`src/rtl/cypher_pkg.sv`:
```
// rtl/cypher_pkg.sv - shared types, constants and LFSR step function for the keystream cipher
package cypher_pkg;

   localparam int LFSR_W = 8;
   localparam logic [LFSR_W-1:0] KEY_DEFAULT = 8'h9D;

   typedef enum logic [1:0] {
      IDLE  = 2'd0,
      WARM  = 2'd1,
      RUN   = 2'd2,
      FLUSH = 2'd3
   } state_e;

   // xnor feedback keeps the all-zero seed out of the lock-up state
   function automatic logic [LFSR_W-1:0] lfsr_next(input logic [LFSR_W-1:0] q);
      return {q[LFSR_W-2:0], ~(q[0] ^ q[LFSR_W-1])};
   endfunction

endpackage

```
`src/rtl/cypher_lfsr.sv`:
```
// rtl/cypher_lfsr.sv - 8-bit xnor-feedback LFSR with step enable and sync clear
module cypher_lfsr
   import cypher_pkg::*;
(
   input  logic              clk,
   input  logic              reset,
   input  logic              clr_i,
   input  logic              step_i,
   output logic [LFSR_W-1:0] q_o
);

   logic [LFSR_W-1:0] q_q;
   logic [LFSR_W-1:0] q_d;

   // clear has priority so a new frame always starts from the zero seed
   always_comb begin
      q_d = q_q;
      if (clr_i) begin
         q_d = '0;
      end else if (step_i) begin
         q_d = lfsr_next(q_q);
      end
   end

   // state register
   always_ff @(posedge clk or negedge reset) begin
      if (!reset) begin
         q_q <= '0;
      end else begin
         q_q <= q_d;
      end
   end

   assign q_o = q_q;

endmodule

```
`src/rtl/cypher_stream_ctrl.sv`:
```
// rtl/cypher_stream_ctrl.sv - frame sequencer streaming bytes through the LFSR keystream XOR
module cypher_stream_ctrl
   import cypher_pkg::*;
#(
   parameter logic [7:0] KEY    = KEY_DEFAULT,
   parameter int         WARMUP = 8,
   parameter int         LEN_W  = 8
)
(
   input  logic             clk,
   input  logic             reset,
   input  logic             start,
   input  logic             abort,
   input  logic             mode,
   input  logic [LEN_W-1:0] frame_len,
   input  logic [7:0]       in_data,
   input  logic             in_valid,
   output logic             in_ready,
   output logic [7:0]       out_data,
   output logic             out_valid,
   input  logic             out_ready,
   output logic             busy,
   output logic             done
);

   localparam logic [7:0] WARM_INIT   = 8'(WARMUP);
   localparam state_e     AFTER_START = (WARMUP == 0) ? RUN : WARM;

   state_e           state_q, state_d;
   logic [LEN_W-1:0] rem_q, rem_d;
   logic [7:0]       warm_q, warm_d;
   logic             mode_q, mode_d;
   logic [7:0]       out_data_q, out_data_d;
   logic             out_valid_q, out_valid_d;
   logic             busy_q, busy_d;
   logic             done_q, done_d;

   logic             lfsr_clr;
   logic             lfsr_step;
   logic [7:0]       lfsr_q;
   logic [7:0]       ks;
   logic             in_ready_c;
   logic             accept;

   cypher_lfsr u_lfsr (
      .clk    (clk),
      .reset  (reset),
      .clr_i  (lfsr_clr),
      .step_i (lfsr_step),
      .q_o    (lfsr_q)
   );

   assign ks = lfsr_q ^ KEY;

   // single output register: a new byte may enter whenever the current one leaves
   always_comb begin
      in_ready_c = (state_q == RUN) && (!out_valid_q || out_ready);
   end

   assign accept = in_valid && in_ready_c;

   // next-state, counters, output register and LFSR control
   always_comb begin
      state_d     = state_q;
      rem_d       = rem_q;
      warm_d      = warm_q;
      mode_d      = mode_q;
      out_data_d  = out_data_q;
      out_valid_d = out_valid_q;
      done_d      = 1'b0;
      lfsr_clr    = 1'b0;
      lfsr_step   = 1'b0;

      if (abort) begin
         // LFSR is left alone; the next start re-seeds it anyway
         state_d     = IDLE;
         out_valid_d = 1'b0;
      end else begin
         case (state_q)
            IDLE: begin
               if (start) begin
                  if (frame_len == '0) begin
                     done_d = 1'b1;
                  end else begin
                     mode_d   = mode;
                     rem_d    = frame_len;
                     warm_d   = WARM_INIT;
                     lfsr_clr = 1'b1;
                     state_d  = AFTER_START;
                  end
               end
            end

            WARM: begin
               lfsr_step = 1'b1;
               warm_d    = warm_q - 8'd1;
               if (warm_q == 8'd1) begin
                  state_d = RUN;
               end
            end

            RUN: begin
               if (accept) begin
                  out_data_d  = mode_q ? (in_data ^ ks) : in_data;
                  out_valid_d = 1'b1;
                  lfsr_step   = 1'b1;
                  rem_d       = rem_q - LEN_W'(1);
                  if (rem_q == LEN_W'(1)) begin
                     state_d = FLUSH;
                  end
               end else if (out_valid_q && out_ready) begin
                  out_valid_d = 1'b0;
               end
            end

            FLUSH: begin
               if (!out_valid_q || out_ready) begin
                  out_valid_d = 1'b0;
                  state_d     = IDLE;
                  done_d      = 1'b1;
               end
            end

            default: begin
               state_d = IDLE;
            end
         endcase
      end

      busy_d = (state_d != IDLE);
   end

   // registered state, counters and outputs
   always_ff @(posedge clk or negedge reset) begin
      if (!reset) begin
         state_q     <= IDLE;
         rem_q       <= '0;
         warm_q      <= '0;
         mode_q      <= 1'b0;
         out_data_q  <= '0;
         out_valid_q <= 1'b0;
         busy_q      <= 1'b0;
         done_q      <= 1'b0;
      end else begin
         state_q     <= state_d;
         rem_q       <= rem_d;
         warm_q      <= warm_d;
         mode_q      <= mode_d;
         out_data_q  <= out_data_d;
         out_valid_q <= out_valid_d;
         busy_q      <= busy_d;
         done_q      <= done_d;
      end
   end

   assign in_ready  = in_ready_c;
   assign out_data  = out_data_q;
   assign out_valid = out_valid_q;
   assign busy      = busy_q;
   assign done      = done_q;

endmodule

```
`config.mk`:
```
export PLATFORM = asap7
export DESIGN_NAME = cypher_stream_ctrl
export DESIGN_NICKNAME = d
export VERILOG_FILES = /design/src/rtl/cypher_pkg.sv /design/src/rtl/cypher_lfsr.sv /design/src/rtl/cypher_stream_ctrl.sv
export SDC_FILE = /design/constraint.sdc
export NUM_CORES = 1
export LEC_CHECK = 0
export BUFFER_PORTS_ARGS = -buffer_cell BUFx2_ASAP7_75t_R
export CAP_MARGIN = 40
export CORE_MARGIN = 1.2
export CORE_UTILIZATION = 45
export CORNER = BC
export DETAILED_ROUTE_END_ITERATION = 8
export MAX_ROUTING_LAYER = M5
export PLACE_DENSITY = 0.67
export SLEW_MARGIN = 10
export SYNTH_ARGS = -nofsm -noshare
export SYNTH_HDL_FRONTEND = slang
export SYNTH_SLANG_ARGS = --single-unit
```
`constraint.sdc`:
```
# times in ps, capacitances in fF
create_clock -name clk -period 420 [get_ports clk]
set_input_delay 42 -clock clk [delete_from_list [all_inputs] [get_ports clk]]
set_output_delay 42 -clock clk [all_outputs]
set_load 0.5 [all_outputs]
```
`asap7_excerpts/config.mk`:
```
# Excerpt of asap7/config.mk
# A value set with ?= is a default, which the design's own settings replace.
export DONT_USE_CELLS          = *x1p*_ASAP7* *xp*_ASAP7*
export DONT_USE_CELLS          += SDF* ICG*
export IO_PLACER_H             ?= M4
export IO_PLACER_V             ?= M5
export PLACE_DENSITY ?= 0.60
export MIN_ROUTING_LAYER       ?= M2
export MIN_CLK_ROUTING_LAYER   ?= M4
export MAX_ROUTING_LAYER       ?= M7
```
`asap7_excerpts/tech.lef`:
```
# Excerpt of asap7/lef/asap7_tech_1x_201209.lef
LAYER M1
  TYPE ROUTING ;
  DIRECTION VERTICAL ;
  PITCH 0.036 ;
  WIDTH 0.018 ;
END M1
LAYER M2
  TYPE ROUTING ;
  DIRECTION HORIZONTAL ;
  WIDTH 0.018 ;
  PITCH 0.045 0.036 ;
END M2
LAYER M3
  TYPE ROUTING ;
  DIRECTION VERTICAL ;
  PITCH 0.036 ;
  WIDTH 0.018 ;
END M3
LAYER M4
  TYPE ROUTING ;
  DIRECTION HORIZONTAL ;
  PITCH 0.048 ;
  WIDTH 0.024 ;
END M4
LAYER M5
  TYPE ROUTING ;
  DIRECTION VERTICAL ;
  PITCH 0.048 ;
  WIDTH 0.024 ;
END M5
LAYER M6
  TYPE ROUTING ;
  DIRECTION HORIZONTAL ;
  PITCH 0.064 ;
  WIDTH 0.032 ;
END M6
LAYER M7
  TYPE ROUTING ;
  DIRECTION VERTICAL ;
  PITCH 0.064 ;
  WIDTH 0.032 ;
  TYPE ROUTING ;
  DIRECTION VERTICAL ;
END M7
# Excerpt of asap7/lef/asap7sc7p5t_28_R_1x_220121a.lef
SITE asap7sc7p5t
  CLASS CORE ;
  SIZE 0.054 BY 0.270 ;
END asap7sc7p5t
```
`asap7_excerpts/setRC.tcl`:
```
# Excerpt of asap7/setRC.tcl
# Resistance in kohm and capacitance in fF, per um of wire. Final timing uses extracted values instead.
set_layer_rc -layer M2 -resistance 4.62311E-02 -capacitance 1.84542E-01
set_layer_rc -layer M3 -resistance 3.63251E-02 -capacitance 1.53955E-01
set_layer_rc -layer M4 -resistance 2.03083E-02 -capacitance 1.89434E-01
set_layer_rc -layer M5 -resistance 1.93005E-02 -capacitance 1.71593E-01
set_layer_rc -layer M6 -resistance 1.18619E-02 -capacitance 1.76146E-01
set_layer_rc -layer M7 -resistance 1.25311E-02 -capacitance 1.47030E-01
set_wire_rc -signal -resistance 3.23151E-02 -capacitance 1.73323E-01
set_wire_rc -clock -resistance 5.13971E-02 -capacitance 1.44549E-01
```
`asap7_excerpts/cells.lib`:
```
/* An excerpt, not the whole library; the values are those that the flow read. It holds, for a
   selection of cell families, the type with the most instances after synthesis (run 1). It also
   covers part of the worst setup path after layout (run 1). Some of that path's arcs have their
   delay table, in full. Of an arc's conditions, only those that set its delay on the path are kept.
   Units and nominal conditions, the same in each file, are given once. Everything else is left out.
   */
/* asap7/lib/NLDM/asap7sc7p5t_AO_RVT_FF_nldm_211120.lib.gz */
library (asap7sc7p5t_AO_RVT_FF_nldm_211120) {
  delay_model : table_lookup;
  capacitive_load_unit (1,ff);
  leakage_power_unit : "1pW";
  time_unit : "1ps";
  voltage_unit : "1V";
  input_threshold_pct_fall : 50;
  input_threshold_pct_rise : 50;
  nom_temperature : 0;
  nom_voltage : 0.77;
  output_threshold_pct_fall : 50;
  output_threshold_pct_rise : 50;
  slew_lower_threshold_pct_fall : 10;
  slew_lower_threshold_pct_rise : 10;
  slew_upper_threshold_pct_fall : 90;
  slew_upper_threshold_pct_rise : 90;
  operating_conditions (PVT_0P77V_0C) {
    process : 1;
    temperature : 0;
    voltage : 0.77;
  }
  lu_table_template (delay_template_7x7_x1) {
    variable_1 : input_net_transition;
    variable_2 : total_output_net_capacitance;
  }
  cell (AOI21x1_ASAP7_75t_R) {
    area : 0.11664;
    leakage_power () {
      value : 80.7926;
    }
    pin (Y) {
      direction : output;
      function : "(!A1 * !B) + (!A2 * !B)";
      timing () {
        related_pin : "B";
        timing_sense : negative_unate;
        timing_type : combinational;
        when : "(A1 * !A2)";
        cell_fall (delay_template_7x7_x1) {
          index_1 ("5, 10, 20, 40, 80, 160, 320");
          index_2 ("0.36, 0.72, 1.44, 2.88, 5.76, 11.52, 23.04");
          values ( \
            "4.49521, 5.20291, 6.55455, 9.24786, 14.3432, 24.3733, 44.3596", \
            "5.55736, 6.48864, 8.12205, 10.7903, 15.9704, 26.0171, 45.893", \
            "6.92996, 8.177, 10.2935, 13.6661, 19.081, 29.1646, 49.1058", \
            "8.7669, 10.3678, 13.1575, 17.6704, 24.6527, 35.6503, 55.5246", \
            "11.2195, 13.2521, 16.8531, 22.5878, 32.0359, 46.455, 68.7293", \
            "14.1036, 16.7391, 21.3972, 29.1406, 41.4509, 60.7632, 90.0763", \
            "16.8282, 20.3894, 26.6167, 36.9627, 53.321, 79.154, 118.192" \
          );
        }
      }
    }
    pin (A1) {
      direction : input;
      capacitance : 1.23979;
    }
    pin (A2) {
      direction : input;
      capacitance : 1.08977;
    }
    pin (B) {
      direction : input;
      capacitance : 1.24162;
    }
  }
}
/* asap7/lib/NLDM/asap7sc7p5t_INVBUF_RVT_FF_nldm_220122.lib.gz */
library (asap7sc7p5t_INVBUF_RVT_FF_nldm_211120) {
  cell (INVx1_ASAP7_75t_R) {
    area : 0.04374;
    leakage_power () {
      value : 32.6162;
    }
    pin (Y) {
      direction : output;
      function : "!A";
    }
    pin (A) {
      direction : input;
      capacitance : 0.683716;
    }
  }
}
/* asap7/lib/NLDM/asap7sc7p5t_OA_RVT_FF_nldm_211120.lib.gz */
library (asap7sc7p5t_OA_RVT_FF_nldm_211120) {
  lu_table_template (delay_template_7x7_x1) {
    variable_1 : input_net_transition;
    variable_2 : total_output_net_capacitance;
  }
  cell (OA211x2_ASAP7_75t_R) {
    area : 0.11664;
    pin (Y) {
      direction : output;
      function : "(A1 * B * C) + (A2 * B * C)";
      timing () {
        related_pin : "B";
        timing_sense : positive_unate;
        timing_type : combinational;
        when : "(A1 * !A2 * C)";
        cell_rise (delay_template_7x7_x1) {
          index_1 ("5, 10, 20, 40, 80, 160, 320");
          index_2 ("1.44, 2.88, 5.76, 11.52, 23.04, 46.08, 92.16");
          values ( \
            "19.9853, 22.859, 27.6357, 35.9594, 51.4934, 81.8854, 142.439", \
            "21.0047, 23.8775, 28.6563, 36.9866, 52.5196, 82.9174, 143.468", \
            "23.1398, 26.0131, 30.7879, 39.1017, 54.6335, 85.0333, 145.587", \
            "26.4805, 29.3783, 34.2161, 42.6223, 58.17, 88.5883, 149.136", \
            "31.1731, 34.1676, 39.0616, 47.5133, 63.1819, 93.7542, 154.264", \
            "36.3598, 39.571, 44.6272, 53.0895, 68.7343, 99.3143, 159.993", \
            "40.5788, 44.1709, 49.7275, 58.5501, 74.2858, 104.497, 165.414" \
          );
        }
      }
    }
    pin (A1) {
      direction : input;
      capacitance : 0.541166;
    }
    pin (A2) {
      direction : input;
      capacitance : 0.570419;
    }
    pin (B) {
      direction : input;
      capacitance : 0.437017;
    }
    pin (C) {
      direction : input;
      capacitance : 0.447261;
    }
  }
}
/* asap7/lib/NLDM/asap7sc7p5t_SIMPLE_RVT_FF_nldm_211120.lib.gz */
library (asap7sc7p5t_SIMPLE_RVT_FF_nldm_250407) {
  cell (NAND2x1_ASAP7_75t_R) {
    area : 0.08748;
    cell_leakage_power : 73.0228;
    leakage_power () {
      value : 73.0228;
    }
    pin (Y) {
      direction : output;
      function : "(!A) + (!B)";
    }
    pin (A) {
      direction : input;
      capacitance : 1.07898;
    }
    pin (B) {
      direction : input;
      capacitance : 1.08055;
    }
  }
}
/* asap7/lib/NLDM/asap7sc7p5t_SEQ_RVT_FF_nldm_220123.lib */
library (asap7sc7p5t_SEQ_RVT_FF_nldm_220123) {
  cell (DFFASRHQNx1_ASAP7_75t_R) {
    area : 0.37908;
    leakage_power () {
      value : 190.671;
    }
    pin (QN) {
      direction : output;
      function : "IQN";
    }
    pin (CLK) {
      direction : input;
      capacitance : 0.503152;
    }
    pin (D) {
      direction : input;
      capacitance : 0.623429;
    }
    pin (RESETN) {
      direction : input;
      capacitance : 0.802909;
    }
    pin (SETN) {
      direction : input;
      capacitance : 1.16446;
    }
    ff (IQN,IQNN) {
      clear : "!SETN";
      clocked_on : "CLK";
      next_state : "!D";
      preset : "!RESETN";
    }
  }
}
```
[Cells and area after synthesis (run 1), for the excerpt's cell types]
Cells by type
  DFFASRHQNx1: number 38, area 14.405 um^2
  INVx1: number 28, area 1.225 um^2
  NAND2x1: number 15, area 1.312 um^2
  AOI21x1: number 14, area 1.633 um^2
  OA211x2: number 12, area 1.400 um^2
  types not in the excerpt (30): number 121, area 12.510 um^2
  total: number 228, area 32.484 um^2

[Slew, load and delay along the final worst setup path (run 1)]
Extracted parasitics: loads include the wires, and delays are computed at the effective capacitance, not at the whole load.
Launch
  path type: reg-to-reg
  clock arrival at the launching flip-flop: 38.1 ps
Arcs
  DFFASRHQNx1: arc CLK -> QN, edge in and out rise -> fall, wire delay to the input 0.0 ps, input transition 25.2 ps, load capacitance 13.60 fF, arc delay 81.4 ps, output arrival 119.5 ps
  INVx2: arc A -> Y, edge in and out fall -> rise, wire delay to the input 0.6 ps, input transition 81.0 ps, load capacitance 4.39 fF, arc delay 24.5 ps, output arrival 144.6 ps
  AND4x2: arc A -> Y, edge in and out rise -> rise, wire delay to the input 0.2 ps, input transition 31.8 ps, load capacitance 14.98 fF, arc delay 52.0 ps, output arrival 196.8 ps
  AOI21x1: arc B -> Y, edge in and out rise -> fall, wire delay to the input 0.9 ps, input transition 55.3 ps, load capacitance 2.61 fF, arc delay 18.5 ps, output arrival 216.3 ps
  BUFx6f: arc A -> Y, edge in and out fall -> fall, wire delay to the input 0.2 ps, input transition 31.6 ps, load capacitance 13.65 fF, arc delay 22.8 ps, output arrival 239.3 ps
  NAND2x1: arc B -> Y, edge in and out fall -> rise, wire delay to the input 3.8 ps, input transition 20.8 ps, load capacitance 0.67 fF, arc delay 10.0 ps, output arrival 253.1 ps
  OA211x2: arc B -> Y, edge in and out rise -> rise, wire delay to the input 0.1 ps, input transition 12.7 ps, load capacitance 0.67 fF, arc delay 20.0 ps, output arrival 273.2 ps
End of the path
  data arrival time: 273.3 ps
  data required time: 446.2 ps
  slack: 172.9 ps

==> results.sh, run 1 <==
export IMPL_antenna_left=0
export IMPL_p_per_area_mw_per_mm2=12600
export IMPL_min_period_ps=247
export IMPL_highest_layer="M5"
export IMPL_synth_cell_area_um2=32.5
export IMPL_setup_worst_path_start="state_q[1]"
export IMPL_status="completed"
export IMPL_final_nets=319
export IMPL_grt_total_usage=0.0780
export IMPL_cap_violations=0
export IMPL_fin_hold_ws_ps=13.2
export IMPL_crit_slowest_cell="DFFASRHQNx1"
export IMPL_postCtsResizedCells=0
export IMPL_r2r_start="state_q[1]"
export IMPL_grt_pass1_wl_um=949
export IMPL_ys_seq_area_frac=0.443
export IMPL_hold_path_end="done"
export IMPL_async_flop_share=1.00
export IMPL_portBuffers=34
export IMPL_cp_arrival_ps=273
export IMPL_max_freq_mhz=4050
export IMPL_hpwl_um=439
export IMPL_initial_utilization=0.476
export IMPL_vdd_drop_max_mv=2.34
export IMPL_htreeDepth=2
export IMPL_yosys_warnings=1
export IMPL_preCtsSetupSlack_ps=177
export IMPL_cp_cell_sequence="INVx2 > AND4x2 > AOI21x1 > BUFx6f > NAND2x1 > OA211x2"
export IMPL_synth_most_common_cell="DFFASRHQNx1"
export IMPL_drtIter0Drc=59
export IMPL_yosysUniqueCellTypes=35
export IMPL_viasPerCell=6.22
export IMPL_hold_violations=0
export IMPL_drt_total_wl_um=577
export IMPL_antenna_cells=0
export IMPL_clockBufferDepth=2
export IMPL_rows=30
export IMPL_final_fill_count=381
export IMPL_ios=35
export IMPL_drive_above_1_share=0.323
export IMPL_path_buf_inv=2
export IMPL_wl_m2_um=234
export IMPL_worstMarginPinSlew_ps=126
export IMPL_worstHoldPathType="in -> reg"
export IMPL_clock_skew_ps=3.26
export IMPL_m4_length_um=41
export IMPL_die_w_um=10.9
export IMPL_synth_common_cells="DFFASRHQNx1 (38), INVx1 (28), NAND2x1 (15)"
export IMPL_worstSetupPathType="reg -> reg"
export IMPL_grt_pass1_vias=2063
export IMPL_clock_latency_ps=39
export IMPL_post_cts_setup_buffer_count=0
export IMPL_synth_area_leader_cell="DFFASRHQNx1"
export IMPL_die_area_um2=119
export IMPL_r2r_slack_ps=173
export IMPL_grt_max_degree=39
export IMPL_syn_to_final_growth_pct=17.6
export IMPL_yosysTopAreaCellShare=0.443
export IMPL_relSlewSlack=0.606
export IMPL_synthTopCellsByArea="DFFASRHQNx1 (44%), AOI21x1 (5.0%), OA211x2 (4.3%)"
export IMPL_m3RoutedLength_um=273
export IMPL_reg2reg_to="u_lfsr.q_o[2]"
export IMPL_dr_total_vias=2219
export IMPL_netlist_instances=228
export IMPL_hp_start="abort"
export IMPL_tritoncts="done"
export IMPL_cp_max_fo=16
export IMPL_cts_clk_slew_worst_paths_ps=25
export IMPL_synth_top_flop_cell="DFFASRHQNx1"
export IMPL_numClockSinks=38
export IMPL_fin_setup_tns_ps=0
export IMPL_first_pass_iters=3
export IMPL_fin_util=0.560
export IMPL_numCtsBuffers=5
export IMPL_core_um2=68.2
export IMPL_gp_congestion=0.578
export IMPL_cp_required_ps=446
export IMPL_end_kind="register"
export IMPL_rsz0062_at_grt="no"
export IMPL_finalWorstSetupSlack_ps=173
export IMPL_maxSlewViolCount=0
export IMPL_ctsHoldBuffers=0
export IMPL_layout_worst_path_cycle_share=0.588
export IMPL_post_route_drc_count=0
export IMPL_hold_depth=2
export IMPL_p_leak_nw=19.4
export IMPL_synth_area_per_cell_um2=0.142
export IMPL_grt_ovfl_total=0
export IMPL_slowest_delay_ps=81
export IMPL_finalSetupViolCount=0
export IMPL_die_y_um=10.9
export IMPL_start_kind="register"
export IMPL_ys_seq_elements=38
export IMPL_rr_worst_depth=6
export IMPL_clockRootBuffer="BUFx2"
export IMPL_path_delay_family="flip-flops"
export IMPL_wl_per_cell_um=1.62
[how the worst max path moves through the flow]
stage / end / slack (ps) / cells after the start
final: u_lfsr.q_o[2] / 173 / 6
after detailed placement: rem_q[6] / 177 / 5
after global placement: u_lfsr.q_o[7] / 170 / 5
after floorplan: u_lfsr.q_o[5] / 226 / 7
after global routing: u_lfsr.q_o[2] / 164 / 6
after CTS: u_lfsr.q_o[5] / 175 / 6
[stage by stage]
stage               power (mW)  area [µm²]  std cells
finish                   0.480        38.2        357
global route             0.498        38.2        357
CTS                      0.483        38.2        357
detailed placement       0.392        37.3        349
global placement         0.390        37.2        348
floorplan                0.364        34.1        265
[power breakdown]
group	internal (mW)	total [mW]	leakage [nW]	switching (mW)
clock	0.0481	0.0918	0.674	0.0438
sequential	0.173	0.218	4.31	0.0441
combinational	0.0956	0.171	14.4	0.0753
[sequential cells by signal, indices dropped and copies added (netlist names)]
| name | flops |
|---|---|
| done | 1 |
| mode_q | 1 |
| busy | 1 |
| out_data | 8 |
| u_lfsr.q_o | 8 |
| state_q | 2 |
| rem_q | 8 |
| out_valid | 1 |
| warm_q | 8 |
[area by class of cell]
type	instances	area (µm²)	share of cell area
Tap cell	60	1.75	0.0458
Sequential cell	38	14.4	0.377
Clock buffer	8	0.889	0.0233
Tie cell	38	1.66	0.0435
Inverter	30	1.36	0.0355
Multi-Input combinational cell	148	15.5	0.406
Timing Repair Buffer	35	2.62	0.0687
[cell usage in the layout (no fill, tap or decap)]
cell type | synthesis | layout
XNOR2x2 | 7 | 7
INVx3 | 1 | 1
AO22x1 | 1 | 1
INVx1 | 28 | 28
AOI21x1 | 14 | 14
AND2x4 | 1 | 1
AND3x1 | 13 | 13
OR3x2 | 1 | 1
AOI22x1 | 4 | 4
OR4x1 | 3 | 3
OA21x2 | 9 | 9
OA211x2 | 12 | 12
AO222x2 | 1 | 1
DFFASRHQNx1 | 38 | 38
AND4x1 | 5 | 5
NAND2x1 | 15 | 15
TIEHIx1 | 1 | 38
AO32x1 | 2 | 2
OR2x2 | 2 | 2
AND4x2 | 1 | 1
OR4x2 | 1 | 1
INVx2 | 1 | 1
OR3x1 | 10 | 10
XOR2x2 | 1 | 1
BUFx6f | 4 | 1
NOR2x1 | 9 | 9
OAI21x1 | 11 | 11
AND2x2 | 14 | 14
BUFx2 | 4 | 39
AO21x1 | 8 | 8
AO21x2 | 1 | 1
AND5x1 | 1 | 1
BUFx8 | 0 | 3
OAI22x1 | 1 | 1
[logic make-up after synthesis]
group / synth area share
compound gates: 0.225
xor+xnor: 0.0395
buf+inv: 0.0776
flops: 0.443
other cells: 0.00135
simple gates: 0.213
[layer usage]
layer  global-route usage  vias up
M1                      -      875
M2                  0.136     1216
M3                  0.114       97
M4                 0.0193       31
M5                 0.0241        0
M6                      -        0
M7                      -        -
Note: power is estimated with default switching activity, not from simulation.
==> run 2: changes to the inputs <==
--- a/config.mk
+++ b/config.mk
@@ -12,7 +12,7 @@
 export CORNER = BC
 export DETAILED_ROUTE_END_ITERATION = 8
 export MAX_ROUTING_LAYER = M5
-export PLACE_DENSITY = 0.67
+export PLACE_DENSITY = 0.69
 export SLEW_MARGIN = 10
 export SYNTH_ARGS = -nofsm -noshare
 export SYNTH_HDL_FRONTEND = slang
==> constraint.sdc (replaced) <==
# times in ps, capacitances in fF
create_clock -name clk -period 200 [get_ports clk]
set_input_delay 20 -clock clk [delete_from_list [all_inputs] [get_ports clk]]
set_output_delay 20 -clock clk [all_outputs]
set_load 0.5 [all_outputs]
==> results.sh, run 2 (synthesis results as in run 1) <==
export IMPL_status="completed"
export IMPL_mostFrequentLayoutCells="BUFx2 (45), DFFASRHQNx1 (38), TIEHIx1 (38)"
export IMPL_cp_required_ps=226
export IMPL_p_per_area_mw_per_mm2=26100
export IMPL_fin_util=0.575
export IMPL_first_pass_iters=2
export IMPL_dr_total_vias=2311
export IMPL_antenna_cells=0
export IMPL_crit_slowest_cell="DFFASRHQNx1"
export IMPL_layout_worst_path_cycle_share=0.954
export IMPL_drtIter0Drc=58
export IMPL_vdd_drop_max_mv=5.04
export IMPL_clockBufferDepth=2
export IMPL_grt_max_degree=39
export IMPL_numCtsBuffers=5
export IMPL_gp_congestion=0.609
export IMPL_cp_max_fo=7
export IMPL_drive_above_1_share=0.354
export IMPL_hold_violations=0
export IMPL_grt_ovfl_total=0
export IMPL_cp_cell_sequence="NAND2x1 > AND2x2 > OA211x2 > XNOR2x2 > AND2x2"
export IMPL_portBuffers=34
export IMPL_final_fill_count=403
export IMPL_grt_pass1_wl_um=968
export IMPL_clockRootBuffer="BUFx2"
export IMPL_relSlewSlack=0.607
export IMPL_end_kind="register"
export IMPL_p_leak_nw=20.3
export IMPL_worstSetupPathType="reg -> reg"
export IMPL_finalSetupViolCount=0
export IMPL_tritoncts="done"
export IMPL_slowest_delay_ps=63
export IMPL_htreeDepth=2
export IMPL_wl_per_cell_um=1.57
export IMPL_die_y_um=10.9
export IMPL_path_delay_family="flip-flops"
export IMPL_worstMarginPinSlew_ps=126
export IMPL_die_area_um2=119
export IMPL_numClockSinks=38
export IMPL_crit_top_cell="AND2x2"
export IMPL_cts_clk_slew_worst_paths_ps=27
export IMPL_fin_setup_tns_ps=0
export IMPL_final_nets=333
export IMPL_clock_latency_ps=39
export IMPL_postCtsResizedCells=0
export IMPL_initial_utilization=0.476
export IMPL_start_kind="register"
export IMPL_cap_violations=0
export IMPL_grt_pass1_vias=2176
export IMPL_power_mw=1.02
export IMPL_post_route_drc_count=0
export IMPL_hpwl_um=450
export IMPL_worstHoldPathType="in -> async"
export IMPL_grt_total_usage=0.0794
export IMPL_ios=35
export IMPL_final_common_cell="BUFx2"
export IMPL_syn_to_final_growth_pct=20.8
export IMPL_core_um2=68.2
export IMPL_antenna_left=0
export IMPL_maxSlewViolCount=0
export IMPL_instances_no_fill=371
export IMPL_rows=30
export IMPL_viasPerCell=6.23
export IMPL_rsz0062_at_grt="no"
export IMPL_min_period_ps=191
export IMPL_drt_total_wl_um=581
export IMPL_post_place_cells=358
export IMPL_fin_hold_ws_ps=1.59
export IMPL_die_w_um=10.9
export IMPL_max_freq_mhz=5240
export IMPL_clock_skew_ps=4.28
export IMPL_cp_arrival_ps=217
export IMPL_path_buf_inv=0
[run 2: cell count changes in the layout (fill, tap and decap cells not counted)]
cell,change
BUFx8,-2
BUFx6f,-1
BUFx2,+6
BUFx3,+10
BUFx12,+1
[run 2: per-layer routing]
metal / routed length, µm / GRT usage / part of all wire / up-vias
M1: - / - / - / 903
M2: 230 / 0.137 / 0.40 / 1265
M3: 268 / 0.114 / 0.46 / 106
M4: 43 / 0.0156 / 0.074 / 37
M5: 39 / 0.0327 / 0.067 / 0
M6: 0 / - / 0 / 0
M7: 0 / - / 0 / -
[run 2: what timing repair did]
| action | in CTS | in global routing |
|---|---|---|
| hold endpoints to repair | 5 | 0 |
| setup buffers | 0 | 0 |
| hold buffers | 5 | 0 |
[run 2: worst paths after layout]
check                           slack, ps  cells after the start         from           to
max in group asynchronous             174                      1        reset     rem_q[2]
worst max register to register          9                      5   state_q[0]    warm_q[1]
worst min register to register         40                      1  out_data[0]  out_data[0]
min in group clk                        2                      4        start         done
worst max-delay path                    9                      5   state_q[0]    warm_q[1]
worst min-delay path                    2                      1        reset  out_data[6]
[run 2: area by class of cell]
cell class / count / area [µm²] / share of cell area
inverter: 30 / 1.36 / 0.0345
tap: 60 / 1.75 / 0.0446
clock buffer: 8 / 0.846 / 0.0215
multi-input combinational: 148 / 15.5 / 0.395
sequential: 38 / 14.4 / 0.367
tie: 38 / 1.66 / 0.0423
timing repair buffer: 49 / 3.72 / 0.0947
[run 2: power by group]
part	internal [mW]	total, mW	switching (mW)
clock network	0.0961	0.188	0.0915
registers	0.364	0.444	0.0800
logic	0.216	0.392	0.175
total	0.677	1.02	0.347
[run 2: per-stage QoR]
step                      instance area [µm²]  worst slack [ps]
after CTS                                39.2              10.2
after floorplan                          34.1              6.28
after global placement                   38.0              13.6
final                                    39.2              9.14
after global routing                     39.2              5.94
after detailed placement                 38.0              12.9
==> run 3: changes to the inputs <==
--- a/config.mk
+++ b/config.mk
@@ -7,12 +7,12 @@
 export LEC_CHECK = 0
 export BUFFER_PORTS_ARGS = -buffer_cell BUFx2_ASAP7_75t_R
 export CAP_MARGIN = 40
-export CORE_MARGIN = 1.2
 export CORE_UTILIZATION = 45
 export CORNER = BC
 export DETAILED_ROUTE_END_ITERATION = 8
 export MAX_ROUTING_LAYER = M5
-export PLACE_DENSITY = 0.69
+export PLACE_DENSITY = 0.67
+export SETUP_SLACK_MARGIN = 20.0
 export SLEW_MARGIN = 10
 export SYNTH_ARGS = -nofsm -noshare
 export SYNTH_HDL_FRONTEND = slang
==> constraint.sdc (replaced) <==
# times in ps, capacitances in fF
create_clock -name clk -period 238 [get_ports clk]
set_input_delay 23.8 -clock clk [delete_from_list [all_inputs] [get_ports clk]]
set_output_delay 23.8 -clock clk [all_outputs]
set_load 0.5 [all_outputs]
==> results.sh, run 3 (synthesis results as in run 1) <==
export IMPL_status="completed"
export IMPL_relSlewSlack=0.624
export IMPL_die_area_um2=110
export IMPL_clock_skew_ps=4.21
export IMPL_gp_congestion=0.557
export IMPL_p_per_area_mw_per_mm2=22000
export IMPL_m4_length_um=50
export IMPL_stdcell_area_um2=39.0
export IMPL_fin_setup_tns_ps=0
export IMPL_drive_above_1_share=0.343
export IMPL_rows=31
export IMPL_power_uw=857
export IMPL_worstMarginPinSlew_ps=120
export IMPL_cap_violations=0
export IMPL_core_um2=70.5
export IMPL_antenna_cells=0
export IMPL_grt_ovfl_total=0
export IMPL_portBuffers=34
export IMPL_die_y_um=10.5
export IMPL_instances_no_fill=368
export IMPL_worstSetupPathType="reg -> reg"
export IMPL_grt_pass1_wl_um=949
export IMPL_final_fill_count=396
export IMPL_grt_max_degree=39
export IMPL_tritoncts="done"
export IMPL_p_leak_nw=20.2
export IMPL_clock_latency_ps=40
export IMPL_drt_total_wl_um=561
export IMPL_drtIter0Drc=32
export IMPL_hpwl_um=425
export IMPL_min_period_ps=202
export IMPL_post_route_drc_count=0
export IMPL_start_kind="register"
export IMPL_grt_pass1_vias=2164
export IMPL_hold_violations=0
export IMPL_clockBufferDepth=2
export IMPL_end_kind="register"
export IMPL_fin_hold_ws_ps=2.07
export IMPL_viasPerCell=6.13
export IMPL_maxSlewViolCount=0
export IMPL_finalSetupViolCount=0
export IMPL_grt_total_usage=0.0855
export IMPL_max_freq_mhz=4950
export IMPL_post_place_cells=353
export IMPL_final_common_cell="BUFx2"
export IMPL_r2r_slack_ps=36
export IMPL_crit_slowest_cell="DFFASRHQNx1"
export IMPL_initial_utilization=0.461
export IMPL_die_w_um=10.5
export IMPL_numCtsBuffers=5
export IMPL_rsz0062_at_grt="no"
export IMPL_htreeDepth=2
export IMPL_syn_to_final_growth_pct=20.0
export IMPL_path_delay_family="flip-flops"
export IMPL_first_pass_iters=2
export IMPL_mostFrequentLayoutCells="BUFx2 (44), DFFASRHQNx1 (38), TIEHIx1 (38)"
export IMPL_wl_per_cell_um=1.52
export IMPL_cp_arrival_ps=228
export IMPL_final_nets=328
export IMPL_reg2reg_to="u_lfsr.q_o[3]"
export IMPL_wl_m2_um=222
export IMPL_m3RoutedLength_um=261
export IMPL_ios=35
export IMPL_cp_cell_sequence="AND4x2 > AOI21x1 > BUFx6f > NAND2x1 > OA211x2"
export IMPL_dr_total_vias=2257
export IMPL_path_buf_inv=1
export IMPL_rr_worst_depth=5
export IMPL_place_area_um2=37.5
export IMPL_worstHoldPathType="in -> async"
export IMPL_layout_worst_path_cycle_share=0.849
export IMPL_slowest_delay_ps=68
export IMPL_vdd_drop_max_mv=5.17
export IMPL_r2r_start="state_q[0]"
export IMPL_cts_clk_slew_worst_paths_ps=26
export IMPL_cp_max_fo=9
export IMPL_numClockSinks=38
export IMPL_cp_required_ps=264
export IMPL_clockRootBuffer="BUFx2"
export IMPL_antenna_left=0
[run 3: report_power, final]
part,switching [mW],internal [mW]
clock,0.0810,0.0874
combinational,0.134,0.171
sequential,0.0773,0.306
total,0.293,0.565
[run 3: worst register-to-register path, stage by stage, from the launching register on]
cell         delay [ps]
DFFASRHQNx1          68
AND4x2               43
AOI21x1              25
BUFx6f               25
NAND2x1               8
OA211x2              21
[run 3: final cells by class]
class | instances | area, µm² | share of cell area
clock buffers | 7 | 0.831 | 0.0213
clock inverters | 1 | 0.0729 | 0.00187
inverters | 30 | 1.36 | 0.0348
flip-flops and latches | 38 | 14.4 | 0.369
tie cells | 38 | 1.66 | 0.0426
multi-input cells | 148 | 15.5 | 0.398
well taps | 62 | 1.81 | 0.0464
repair buffers | 44 | 3.34 | 0.0856
[run 3: worst max path at each step]
stage                     depth (start not counted)       endpoint  slack [ps]        from
after floorplan                                   7  u_lfsr.q_o[5]          44  state_q[1]
after global placement                            5  u_lfsr.q_o[7]          33  state_q[1]
after detailed placement                          6  u_lfsr.q_o[3]          26  state_q[1]
after CTS                                         6  u_lfsr.q_o[3]          22  state_q[1]
after global routing                              5  u_lfsr.q_o[7]          29  state_q[0]
final                                             5  u_lfsr.q_o[3]          36  state_q[0]
[run 3: layer usage]
layer,track usage,part of all wire
M2,0.148,0.40
M3,0.128,0.47
M4,0.0198,0.089
M5,0.0249,0.046
M6,-,0
M7,-,0
[run 3: through the flow]
step                worst slack, ps  utilization
finish                         36.0        0.553
global route                   29.3        0.553
CTS                            22.0        0.550
detailed placement             25.7        0.532
global placement               33.1        0.530
floorplan                      44.3            -
[run 3: what timing repair did]
| action | in CTS | in global routing |
|---|---|---|
| endpoints found under the hold margin | 5 | 0 |
| hold buffers | 5 | 0 |
| resized for setup | 0 | 0 |
| endpoints found under the setup margin | 0 | 4 |
| setup buffers | 0 | 2 |
